`src/rtl/mem_port_arbiter.sv`:
```
// Round-robin arbiter sharing one memory port between the core (C) and the loader (L).
// One transaction in flight; the winning request is latched, sequenced, and a timeout aborts dead accesses.
module mem_port_arbiter #(
   parameter int AW      = 32,
   parameter int DW      = 32,
   parameter int TIMEOUT = 16
) (
   input  logic          clk,
   input  logic          reset,
   input  logic          c_req,
   input  logic          c_we,
   input  logic [AW-1:0] c_addr,
   input  logic [DW-1:0] c_wdata,
   output logic          c_gnt,
   output logic          c_done,
   output logic          c_err,
   output logic [DW-1:0] c_rdata,
   input  logic          l_req,
   input  logic          l_we,
   input  logic [AW-1:0] l_addr,
   input  logic [DW-1:0] l_wdata,
   output logic          l_gnt,
   output logic          l_done,
   output logic          l_err,
   output logic [DW-1:0] l_rdata,
   output logic          m_req,
   output logic          m_we,
   output logic [AW-1:0] m_addr,
   output logic [DW-1:0] m_wdata,
   input  logic [DW-1:0] m_rdata,
   input  logic          m_ready,
   output logic          busy,
   output logic [1:0]    state_dbg
);

   localparam int CW = $clog2(TIMEOUT + 1);
   localparam logic [CW-1:0] CNT_LAST = CW'(TIMEOUT - 1);

   localparam logic [1:0] S_IDLE   = 2'd0;
   localparam logic [1:0] S_ACCESS = 2'd1;
   localparam logic [1:0] S_RESP   = 2'd2;

   localparam logic PORT_C = 1'b0;
   localparam logic PORT_L = 1'b1;

   logic [1:0]    state_q, state_d;
   logic          last_gnt_q, last_gnt_d;
   logic          win_q, win_d;
   logic          we_q, we_d;
   logic [AW-1:0] addr_q, addr_d;
   logic [DW-1:0] wdata_q, wdata_d;
   logic [CW-1:0] cnt_q, cnt_d;
   logic          c_gnt_q, c_gnt_d;
   logic          l_gnt_q, l_gnt_d;
   logic [DW-1:0] c_rdata_q, c_rdata_d;
   logic [DW-1:0] l_rdata_q, l_rdata_d;
   logic          c_err_q, c_err_d;
   logic          l_err_q, l_err_d;
   logic          pick;
   logic [DW-1:0] resp_data;
   logic          resp_err;
   logic          resp_fire;

   always_comb begin
      state_d    = state_q;
      last_gnt_d = last_gnt_q;
      win_d      = win_q;
      we_d       = we_q;
      addr_d     = addr_q;
      wdata_d    = wdata_q;
      cnt_d      = cnt_q;
      c_gnt_d    = 1'b0;
      l_gnt_d    = 1'b0;
      c_rdata_d  = c_rdata_q;
      l_rdata_d  = l_rdata_q;
      c_err_d    = c_err_q;
      l_err_d    = l_err_q;
      pick       = PORT_C;
      resp_data  = '0;
      resp_err   = 1'b0;
      resp_fire  = 1'b0;

      case (state_q)
         S_IDLE: begin
            // On a tie the port that did not win last time goes first.
            pick = (c_req && l_req) ? ~last_gnt_q : l_req;
            if (c_req || l_req) begin
               win_d      = pick;
               last_gnt_d = pick;
               we_d       = (pick == PORT_L) ? l_we    : c_we;
               addr_d     = (pick == PORT_L) ? l_addr  : c_addr;
               wdata_d    = (pick == PORT_L) ? l_wdata : c_wdata;
               c_gnt_d    = (pick == PORT_C);
               l_gnt_d    = (pick == PORT_L);
               cnt_d      = '0;
               state_d    = S_ACCESS;
            end
         end
         S_ACCESS: begin
            if (m_ready) begin
               resp_fire = 1'b1;
               resp_data = we_q ? '0 : m_rdata;
               resp_err  = 1'b0;
            end else if (cnt_q == CNT_LAST) begin
               resp_fire = 1'b1;
               resp_data = '0;
               resp_err  = 1'b1;
            end else begin
               cnt_d = cnt_q + CW'(1);
            end
            if (resp_fire) begin
               state_d = S_RESP;
               if (win_q == PORT_L) begin
                  l_rdata_d = resp_data;
                  l_err_d   = resp_err;
               end else begin
                  c_rdata_d = resp_data;
                  c_err_d   = resp_err;
               end
            end
         end
         S_RESP:  state_d = S_IDLE;
         default: state_d = S_IDLE;
      endcase
   end

   always_ff @(posedge clk or negedge reset) begin
      if (!reset) begin
         state_q    <= S_IDLE;
         last_gnt_q <= PORT_L;
         win_q      <= PORT_C;
         we_q       <= 1'b0;
         addr_q     <= '0;
         wdata_q    <= '0;
         cnt_q      <= '0;
         c_gnt_q    <= 1'b0;
         l_gnt_q    <= 1'b0;
         c_rdata_q  <= '0;
         l_rdata_q  <= '0;
         c_err_q    <= 1'b0;
         l_err_q    <= 1'b0;
      end else begin
         state_q    <= state_d;
         last_gnt_q <= last_gnt_d;
         win_q      <= win_d;
         we_q       <= we_d;
         addr_q     <= addr_d;
         wdata_q    <= wdata_d;
         cnt_q      <= cnt_d;
         c_gnt_q    <= c_gnt_d;
         l_gnt_q    <= l_gnt_d;
         c_rdata_q  <= c_rdata_d;
         l_rdata_q  <= l_rdata_d;
         c_err_q    <= c_err_d;
         l_err_q    <= l_err_d;
      end
   end

   // Memory-side outputs decode straight from state so an async reset drops m_req at once.
   assign m_req     = (state_q == S_ACCESS);
   assign m_we      = m_req & we_q;
   assign m_addr    = m_req ? addr_q  : '0;
   assign m_wdata   = m_req ? wdata_q : '0;

   assign c_gnt     = c_gnt_q;
   assign l_gnt     = l_gnt_q;
   assign c_done    = (state_q == S_RESP) && (win_q == PORT_C);
   assign l_done    = (state_q == S_RESP) && (win_q == PORT_L);
   assign c_rdata   = c_rdata_q;
   assign l_rdata   = l_rdata_q;
   assign c_err     = c_err_q;
   assign l_err     = l_err_q;
   assign busy      = (state_q != S_IDLE);
   assign state_dbg = state_q;

endmodule

```
`config.mk`:
```
export PLATFORM = asap7
export DESIGN_NAME = mem_port_arbiter
export DESIGN_NICKNAME = d
export VERILOG_FILES = /design/src/rtl/mem_port_arbiter.sv
export SDC_FILE = /design/constraint.sdc
export NUM_CORES = 1
export LEC_CHECK = 0
export ABC_CLOCK_PERIOD_IN_PS = 380
export BUFFER_PORTS_ARGS = -buffer_cell BUFx2_ASAP7_75t_R
export CORE_MARGIN = 1
export CORE_UTILIZATION = 46
export CORNER = WC
export CTS_BUF_LIST = BUFx16f_ASAP7_75t_R
export DETAILED_ROUTE_END_ITERATION = 8
export GPL_TIMING_DRIVEN = 0
export PLACE_DENSITY = 0.8
export SLEW_MARGIN = 20
export SYNTH_ARGS = -nofsm -noshare
export SYNTH_HDL_FRONTEND = slang
export SYNTH_SLANG_ARGS = --single-unit
```
`constraint.sdc`:
```
# times in ps, capacitances in fF
create_clock -name clk -period 380 [get_ports clk]
set_input_delay 38 -clock clk [delete_from_list [all_inputs] [get_ports clk]]
set_output_delay 38 -clock clk [all_outputs]
set_load 5 [all_outputs]
```
==> impl_metrics.env, run 1 <==
export IMPL_dieWidth_um=16.92
export IMPL_path_class="register to register"
export IMPL_design_area_sq_um=157.8
export IMPL_dr_wl_m3_um=1571
export IMPL_crit_required_ps=449
export IMPL_cts_made_buffers=17
export IMPL_core_sq_um=216.5
export IMPL_peakVddDrop_uv=5741
export IMPL_cts_tree="built"
export IMPL_power_per_cell_area_nw_per_um2=15580
export IMPL_grt_pass1_wl_um=4742
export IMPL_m2_length_um=954
export IMPL_die_h_um=16.92
export IMPL_holdCritPathClass="input pin to register"
export IMPL_cts_sinks=142
export IMPL_violations="negative setup slack"
export IMPL_setup_viol_count_final=196
export IMPL_finalCritPeriodShare_pct=108.7
export IMPL_wl_per_cell_um=2.321
export IMPL_placed_cells=1245
export IMPL_synth_cell_types=27
export IMPL_ant_nets=0
export IMPL_clk_pin_slew_ps=17
export IMPL_cts_buffer_depth=2
export IMPL_ctsHtreeMaxLevel=4
export IMPL_root_buffer="BUFx16f"
export IMPL_via_per_inst=7.068
export IMPL_path_max_fanout=10
export IMPL_cap_violations=0
export IMPL_drive_gt1_share_pct=50.70
export IMPL_finalHoldViolCount=0
export IMPL_vias=9909
export IMPL_syn2layout_area_growth_pct=54.04
export IMPL_synthCells=688
export IMPL_rsz0062_at_grt="true"
export IMPL_fin_crit_ps=413.1
export IMPL_grt_max_degree=47
export IMPL_start_util_pct=47.30
export IMPL_critical_path_endpoint_type="register"
export IMPL_gp_congestion=0.5881
export IMPL_wirelength_um=3254
export IMPL_detail_route_drc_violations=0
export IMPL_synth_warnings=1
export IMPL_synth_avg_cell_area_sq_um=0.1489
export IMPL_first_global_vias=9019
export IMPL_clk_latency_ps=81
export IMPL_ys_seq_area_share_pct=52.56
export IMPL_layout_commonest_cell="BUFx2"
export IMPL_synth_seq_cells=142
export IMPL_io_pins=306
export IMPL_layout_common_cells="BUFx2 (364), INVx1 (146), DFFASRHQNx1 (142), TIEHIx1 (142), AND3x1 (93)"
export IMPL_tightestPinTransition_ps=181.9
export IMPL_clock_skew_ps=6.106
export IMPL_diodes=0
export IMPL_drtIter0Drc=245
export IMPL_num_rows=54
export IMPL_instances_no_fill=1402
export IMPL_fp_dieArea_sq_um=286.3
export IMPL_nets=1450
export IMPL_outcome="finished with violations"
export IMPL_placement_io_buffers=305
export IMPL_power_leakage_nw=1821
export IMPL_timing_fmax_ghz=2.421
export IMPL_worst_slack_ps=-33.07
export IMPL_firstDrtPassIters=4
export IMPL_grt_ovfl_total=0
export IMPL_m4_length_um=594
export IMPL_fin_total_pwr_mw=2.459
export IMPL_ys_async_sr_fraction_pct=100.0
export IMPL_grt_usage_pct=13.08
export IMPL_synth_area_sq_um=102.4
export IMPL_hpwl_um=2294
export IMPL_worst_setup_path_start_kind="register"
export IMPL_arrival_ps=482
export IMPL_drv_slew=0
export IMPL_ys_flop_type="DFFASRHQNx1"
export IMPL_relSlewSlack_pct=43.15
export IMPL_place_area_sq_um=135.3
[through the flow]
step           utilization, %  hold WS, ps  setup slack (ps)  TNS [ps]
5_1_grt                 72.86      -0.4601            -38.64     -5246
2_1_floorplan               -       -4.842            -5.230    -5.230
6_report                72.86        1.769            -33.07     -4033
3_3_place_gp            61.95        83.90            -225.3    -15821
4_1_cts                 70.94      0.03186            -25.37     -2337
3_5_place_dp            62.50        47.53            -48.25     -3544
[cell usage after synthesis, types with 2 or more instances]
cell type    count  area, sq um
AND3x1         103        9.010
AND4x1          34        3.470
AO21x1          39        3.412
AO222x2         65        11.37
AOI22x1          2       0.2916
BUFx2           50        3.645
BUFx3            2       0.1750
BUFx4f           4       0.4666
BUFx6f          10        1.458
DFFASRHQNx1    142        53.83
INVx1          145        6.342
INVx2            3       0.1750
NAND2x1          2       0.1750
NOR2x1           2       0.1750
OA211x2          3       0.3499
OA21x2          36        3.674
OR3x1           35        3.062
OR4x1            2       0.2041
[report_power, final]
part | total (mW) | switching (mW) | internal [mW]
registers | 0.643 | 0.0534 | 0.589
clock network | 0.402 | 0.154 | 0.248
logic | 1.41 | 0.759 | 0.653
total | 2.46 | 0.966 | 1.49
[cell type report]
type,count,area (sq um)
fillers,1025,58.76
flip-flops and latches,142,53.83
multi-input cells,329,36.51
repair buffers,437,35.66
plain buffers,65,9.390
inverters,149,6.619
tie cells,142,6.211
clock buffers,17,5.453
well taps,108,3.149
clock inverters,13,0.9331
[per-layer routing]
layer / track usage, % / share of wire, %
M2: 27.59 / 29
M3: 26.11 / 48
M4: 6.997 / 18
M5: 3.729 / 4.1
M6: 0 / 0
M7: 0 / 0
[state kept, by name, summed over array words and instances, names as in the netlist]
register    count
l_err           1
l_gnt           1
c_err           1
wdata_q        32
c_rdata        32
we_q            1
state_dbg       2
c_gnt           1
last_gnt_q      1
cnt_q           5
l_rdata        32
win_q           1
addr_q         32
[timing repair]
item                                   4_1_cts  5_1_grt
setup buffers                               22       12
cloned                                       1        5
setup endpoints to repair                  174      196
endpoints found under the hold margin       81       11
resized for setup                          166       43
hold buffers                                78       11
pin swaps                                    5       23
[cells by family (layout without fill, tap and decap cells)]
kind of cell,after synthesis,in the layout,share of synthesized area [%]
other cells,1,142,0.04271
flops,142,142,52.56
simple gates,181,181,16.07
buf+inv,216,681,12.30
compound gates,148,148,19.02
[path summary, 6_finish.rpt]
kind	startpoint	end	slack (ps)	depth (start not counted)
worst min register to register	c_err	c_err	91	1
worst min-delay path	l_addr[6]	addr_q[6]	2	2
worst max-delay path	state_dbg[0]	addr_q[29]	-33	6
max in group asynchronous	reset	last_gnt_q	248	4
worst max register to register	state_dbg[0]	addr_q[29]	-33	6
min in group asynchronous	reset	c_rdata[17]	3	3
[critical path: stages, from the launching register on]
cell and delay [ps]:
DFFASRHQNx1 106, BUFx3 44, AND2x4 32, OA211x2 73, BUFx6f 43, BUFx12f 31, AO222x2 65
Note: power is estimated with default switching activity, not from simulation.
==> run 2, diff against run 1 <==
CAP_MARGIN = 5   (was unset)
CORE_UTILIZATION = 47   (was 46)
CTS_BUF_LIST = BUFx2_ASAP7_75t_R BUFx4_ASAP7_75t_R BUFx8_ASAP7_75t_R   (was BUFx16f_ASAP7_75t_R)
PLACE_DENSITY = 0.78   (was 0.8)
==> run 2 against run 1 <==
Global-route usage grew 2.9 points. Register-to-register slack got worse by 33 ps. The flow still finishes with violations (negative setup slack). Combinational power up 11%. Total power up 1.3%. Non-clock buffer count increased by 257. Clock skew up 1.4 ps. Sequential power barely moved. Count of clock-buffer cells in the layout rose by 2.
==> impl_metrics.env, run 2 (synthesized netlist as in run 1, its figures left out) <==
export IMPL_fp_dieArea_sq_um=280.9
export IMPL_detail_route_drc_violations=0
export IMPL_outcome="finished with violations"
export IMPL_holdCritPathClass="input pin to register"
export IMPL_placed_cells=1244
export IMPL_switching_share_pct=41.36
export IMPL_worst_setup_path_start_kind="register"
export IMPL_layout_common_cells="BUFx2 (599), INVx1 (144), DFFASRHQNx1 (142), TIEHIx1 (142), AND3x1 (93)"
export IMPL_comb_power_share_pct=62.6
export IMPL_violations="negative setup slack"
export IMPL_cap_violations=0
export IMPL_power_leakage_nw=2124
export IMPL_root_buffer="BUFx4"
export IMPL_pwr_share_seq_pct=25.9
export IMPL_grt_max_degree=60
export IMPL_syn2layout_area_growth_pct=73.35
export IMPL_crit_family="buffers and inverters"
export IMPL_worst_slack_ps=-70.96
export IMPL_wl_per_cell_um=2.560
export IMPL_fin_tns_setup_ps=-9786
export IMPL_cts_buffer_depth=2
export IMPL_drive_gt1_share_pct=58.98
export IMPL_clk_latency_ps=115
export IMPL_crit_path_top_delay_cell="DFFASRHQNx1"
export IMPL_drv_slew=0
export IMPL_reg2reg_depth=7
export IMPL_hpwl_um=2238
export IMPL_fin_crit_ps=451.0
export IMPL_grt_ovfl_total=0
export IMPL_grt_pass1_wl_um=5684
export IMPL_finalHoldViolCount=0
export IMPL_instances_no_fill=1661
export IMPL_cts_sinks=142
export IMPL_path_max_fanout=10
export IMPL_setup_viol_count_final=209
export IMPL_dieWidth_um=16.76
export IMPL_vias=11890
export IMPL_min_path_cells=4
export IMPL_cp_cell_sequence="INVx3 -> BUFx3 -> AND3x1 -> BUFx2"
export IMPL_rsz0062_at_grt="true"
export IMPL_cp_depth=4
export IMPL_power_per_cell_area_nw_per_um2=14030
export IMPL_placement_io_buffers=305
export IMPL_num_rows=54
export IMPL_ant_nets=0
export IMPL_clk_pin_slew_ps=26
export IMPL_wirelength_um=4252
export IMPL_firstDrtPassIters=4
export IMPL_grt_usage_pct=15.95
export IMPL_worst_path_buf_inv=3
export IMPL_cts_made_buffers=17
export IMPL_core_sq_um=214.2
export IMPL_arrival_ps=413
export IMPL_finalCritPeriodShare_pct=118.7
export IMPL_start_util_pct=47.82
export IMPL_timing_fmax_ghz=2.218
export IMPL_layout_commonest_cell="BUFx2"
export IMPL_crit_required_ps=342
export IMPL_internal_power_mw=1.458
export IMPL_io_pins=306
export IMPL_peakVddDrop_uv=5058
export IMPL_tightestPinTransition_ps=173.9
export IMPL_first_global_vias=10342
export IMPL_cts_tree="built"
export IMPL_diodes=0
export IMPL_ctsHtreeMaxLevel=4
export IMPL_drtIter0Drc=305
export IMPL_via_per_inst=7.158
export IMPL_gp_congestion=0.5940
export IMPL_fin_total_pwr_mw=2.490
export IMPL_path_class="register to output pin"
export IMPL_relSlewSlack_pct=45.65
export IMPL_clock_skew_ps=7.489
export IMPL_die_h_um=16.76
export IMPL_critical_path_endpoint_type="output pin"
export IMPL_slowest_delay_ps=108
export IMPL_pwr_share_clk_pct=11.4
export IMPL_switchingPower_mw=1.030
export IMPL_nets=1707
-- run 2: what timing repair did --
item | in CTS | in global routing
gates resized for setup | 222 | 47
setup buffers | 26 | 14
hold buffers | 264 | 63
endpoints found under the setup margin | 192 | 206
cloned | 11 | 9
pin swaps | 15 | 5
hold endpoints to repair | 239 | 40
-- run 2: final timing paths --
| kind | from | end | slack (ps) |
|---|---|---|---|
| min | m_rdata[31] | c_rdata[31] | 4 |
| max | state_dbg[0] | m_wdata[28] | -71 |
| min reg2reg | c_err | c_err | 88 |
| max in group asynchronous | reset | c_rdata[31] | 271 |
| min in group asynchronous | reset | c_rdata[17] | 24 |
| max reg2reg | state_dbg[0] | c_rdata[10] | -66 |
-- run 2: layout make-up --
cell class	count	area [sq um]
plain buffers	65	10.12
clock buffers	19	3.251
clock inverters	13	1.283
fillers	795	36.63
inverters	149	6.663
multi-input cells	329	36.95
flip-flops and latches	142	53.83
well taps	108	3.149
tie cells	142	6.211
repair buffers	694	56.07
-- run 2: tightest hold or removal path: stages --
cell and delay [ps]:
BUFx2 24, BUFx2 29, AND4x1 24, AO21x1 26
-- run 2: per-layer routing --
metal  wire length, um  global-route usage, %  part of all wire [%]  up-vias
M7                   0                      0                     0        -
M6                   0                      0                     0        0
M5                 247                  5.157                   5.8        0
M4                 749                  7.190                    18      258
M2                1136                  32.01                    27     6034
M3                2119                  33.78                    50     1612
M1                   -                      -                     -     3986
-- run 2: power by group through the flow --
stage	clock network [mW]	registers (mW)	logic, mW
6_report	0.285	0.646	1.56
5_1_grt	0.293	0.651	1.59
4_1_cts	0.280	0.639	1.43
3_5_place_dp	0	0.648	1.21
3_3_place_gp	0	0.647	1.20
2_1_floorplan	0	0.641	0.913
-- run 2: stage by stage --
stage                     hold WS [ps]  worst slack, ps  utilization (%)  instance area (sq um)
final                            4.160           -70.96            82.90                  177.5
after global routing            0.6920           -82.26            82.90                  177.5
after CTS                       -36.98           -57.41            78.97                  169.1
after detailed placement         48.91           -48.72            63.09                  135.1
after global placement           83.83           -222.0            62.64                  134.1
after floorplan                 -4.842           -5.230                -                  108.8
==> run 3, diff against run 2 <==
ABC_CLOCK_PERIOD_IN_PS = 550   (was 380)
CAP_MARGIN = 20   (was 5)
CORE_UTILIZATION = 55   (was 47)
CTS_BUF_LIST = BUFx4_ASAP7_75t_R BUFx8_ASAP7_75t_R   (was BUFx2_ASAP7_75t_R BUFx4_ASAP7_75t_R BUFx8_ASAP7_75t_R)
PLACE_DENSITY = 0.86   (was 0.78)
clock period = 550 ps   (was 380 ps; I/O delays follow)
==> run 3 against run 2 <==
The flow now finishes without violations. Worst hold slack better by 5.6 ps. Cell area is 15% lower. Non-clock buffer count is 219 lower. Sequential share of layout area is 5.2 points higher. Global-route usage is 0.31 points lower. Register-to-register slack better by 170 ps. Critical endpoint is now m_wdata[11].
==> impl_metrics.env, run 3 (synthesized netlist as in run 1, its figures left out) <==
export IMPL_hpwl_um=2208
export IMPL_die_h_um=15.65
export IMPL_diodes=0
export IMPL_ant_nets=0
export IMPL_wl_per_cell_um=2.220
export IMPL_grt_pass1_wl_um=4900
export IMPL_final_seq_area_sq_um=53.83
export IMPL_dieWidth_um=15.65
export IMPL_detail_route_drc_violations=0
export IMPL_fp_dieArea_sq_um=244.8
export IMPL_grt_max_degree=56
export IMPL_cap_violations=0
export IMPL_core_sq_um=183.7
export IMPL_cts_setup_buffers=0
export IMPL_first_global_vias=9547
export IMPL_syn2layout_area_growth_pct=47.76
export IMPL_firstDrtPassIters=4
export IMPL_start_util_pct=55.75
export IMPL_tightestPinTransition_ps=103.5
export IMPL_finalHoldViolCount=0
export IMPL_clock_skew_ps=6.764
export IMPL_drive_gt1_share_pct=51.09
export IMPL_vias=10218
export IMPL_arrival_ps=469
export IMPL_final_util_pct=82.37
export IMPL_gp_congestion=0.6067
export IMPL_reg2reg_depth=7
export IMPL_placement_io_buffers=305
export IMPL_power_leakage_nw=1543
export IMPL_cts_sinks=142
export IMPL_io_pins=306
export IMPL_critical_path_endpoint_type="output pin"
export IMPL_relSlewSlack_pct=67.65
export IMPL_wirelength_um=3181
export IMPL_cts_buffer_depth=2
export IMPL_multi_input_area_sq_um=35.94
export IMPL_fin_crit_ps=524.1
export IMPL_cts_made_buffers=17
export IMPL_outcome="completed"
export IMPL_min_path_cells=3
export IMPL_cts_tree="built"
export IMPL_layout_common_cells="BUFx2 (518), INVx1 (145), DFFASRHQNx1 (142), TIEHIx1 (142), AND3x1 (103)"
export IMPL_clk_pin_slew_ps=26
export IMPL_ctsHtreeMaxLevel=4
export IMPL_crit_required_ps=495
export IMPL_drv_slew=0
export IMPL_path_class="register to output pin"
export IMPL_clk_latency_ps=113
export IMPL_fin_tns_setup_ps=0
export IMPL_finalCritPeriodShare_pct=95.29
export IMPL_power_per_cell_area_nw_per_um2=10320
export IMPL_fillers=725
export IMPL_via_per_inst=7.130
export IMPL_setup_viol_count_final=0
export IMPL_path_max_fanout=18
export IMPL_grt_usage_pct=15.64
export IMPL_holdCritPathClass="input pin to register"
export IMPL_peakVddDrop_uv=3266
export IMPL_drtIter0Drc=378
export IMPL_worst_setup_path_start_kind="register"
export IMPL_nets=1488
export IMPL_rsz0062_at_grt="false"
export IMPL_num_rows=50
export IMPL_timing_fmax_ghz=1.908
export IMPL_grt_ovfl_total=0
export IMPL_layout_commonest_cell="BUFx2"
export IMPL_root_buffer="BUFx4"
==> run 3: cell count changes in the layout (fill, tap and decap cells not counted), moves of 2 or more <==
cell     before  now
INVx4         6    4
AND3x2        3    0
BUFx2       599  518
BUFx12f      24    1
BUFx6f       58   11
AND3x1       93  103
AND3x4        7    0
BUFx3        69    2
==> run 3: routing by layer <==
metal / wire [um] / track usage, % / vias to the layer above
M7: 0 / 0 / -
M1: - / - / 3547
M2: 857 / 31.40 / 5226
M6: 0 / 0 / 0
M5: 181 / 5.089 / 2
M3: 1535 / 32.08 / 1225
M4: 608 / 8.421 / 218
==> run 3: area by class of cell <==
cell class | count | area share [%]
Buffer | 66 | 3.921
Clock buffer | 21 | 2.332
Clock inverter | 10 | 0.5106
Inverter | 149 | 4.365
Multi-Input combinational cell | 329 | 23.75
Sequential cell | 142 | 35.57
Tap cell | 100 | 1.927
Tie cell | 142 | 4.104
Timing Repair Buffer | 474 | 23.52
==> run 3: worst paths after layout <==
| path | from | end | slack [ps] |
|---|---|---|---|
| min in group asynchronous | reset | l_rdata[20] | 17 |
| max in group asynchronous | reset | c_rdata[2] | 396 |
| hold / removal | l_wdata[15] | wdata_q[15] | 10 |
| setup reg to reg | state_dbg[1] | addr_q[28] | 107 |
| hold reg to reg | l_err | l_err | 90 |
| setup / recovery | state_dbg[0] | m_wdata[11] | 26 |
==> run 3: metrics by stage <==
stage | cell area (sq um) | hold slack, ps | setup slack, ps | instances | power, mW
2_1_floorplan | 108.6 | 12.16 | 151.8 | 829 | 1.072
3_3_place_gp | 133.7 | 87.30 | -67.54 | 1234 | 1.268
3_5_place_dp | 134.7 | 71.95 | 106.8 | 1236 | 1.277
4_1_cts | 151.0 | 6.493 | 19.52 | 1431 | 1.544
5_1_grt | 151.3 | 1.376 | 9.013 | 1433 | 1.604
6_report | 151.3 | 9.756 | 25.89 | 1433 | 1.562
==> run 3: power by group <==
part           switching, mW  leakage [nW]  internal, mW
logic                  0.520          1140         0.406
registers             0.0389           326         0.405
clock network         0.0888          77.7         0.102
total                  0.647          1540         0.913
==> run 3: critical path, stage by stage, from the launching register on <==
cell and delay, ps:
DFFASRHQNx1 123, INVx3 62, BUFx2 67, AND3x1 51, BUFx2 48
==> run 3: timing repair <==
item | in CTS | in global routing
hold buffers | 165 | 0
hold endpoints to repair | 134 | 0
setup endpoints to repair | 19 | 4
gates resized for setup | 0 | 1
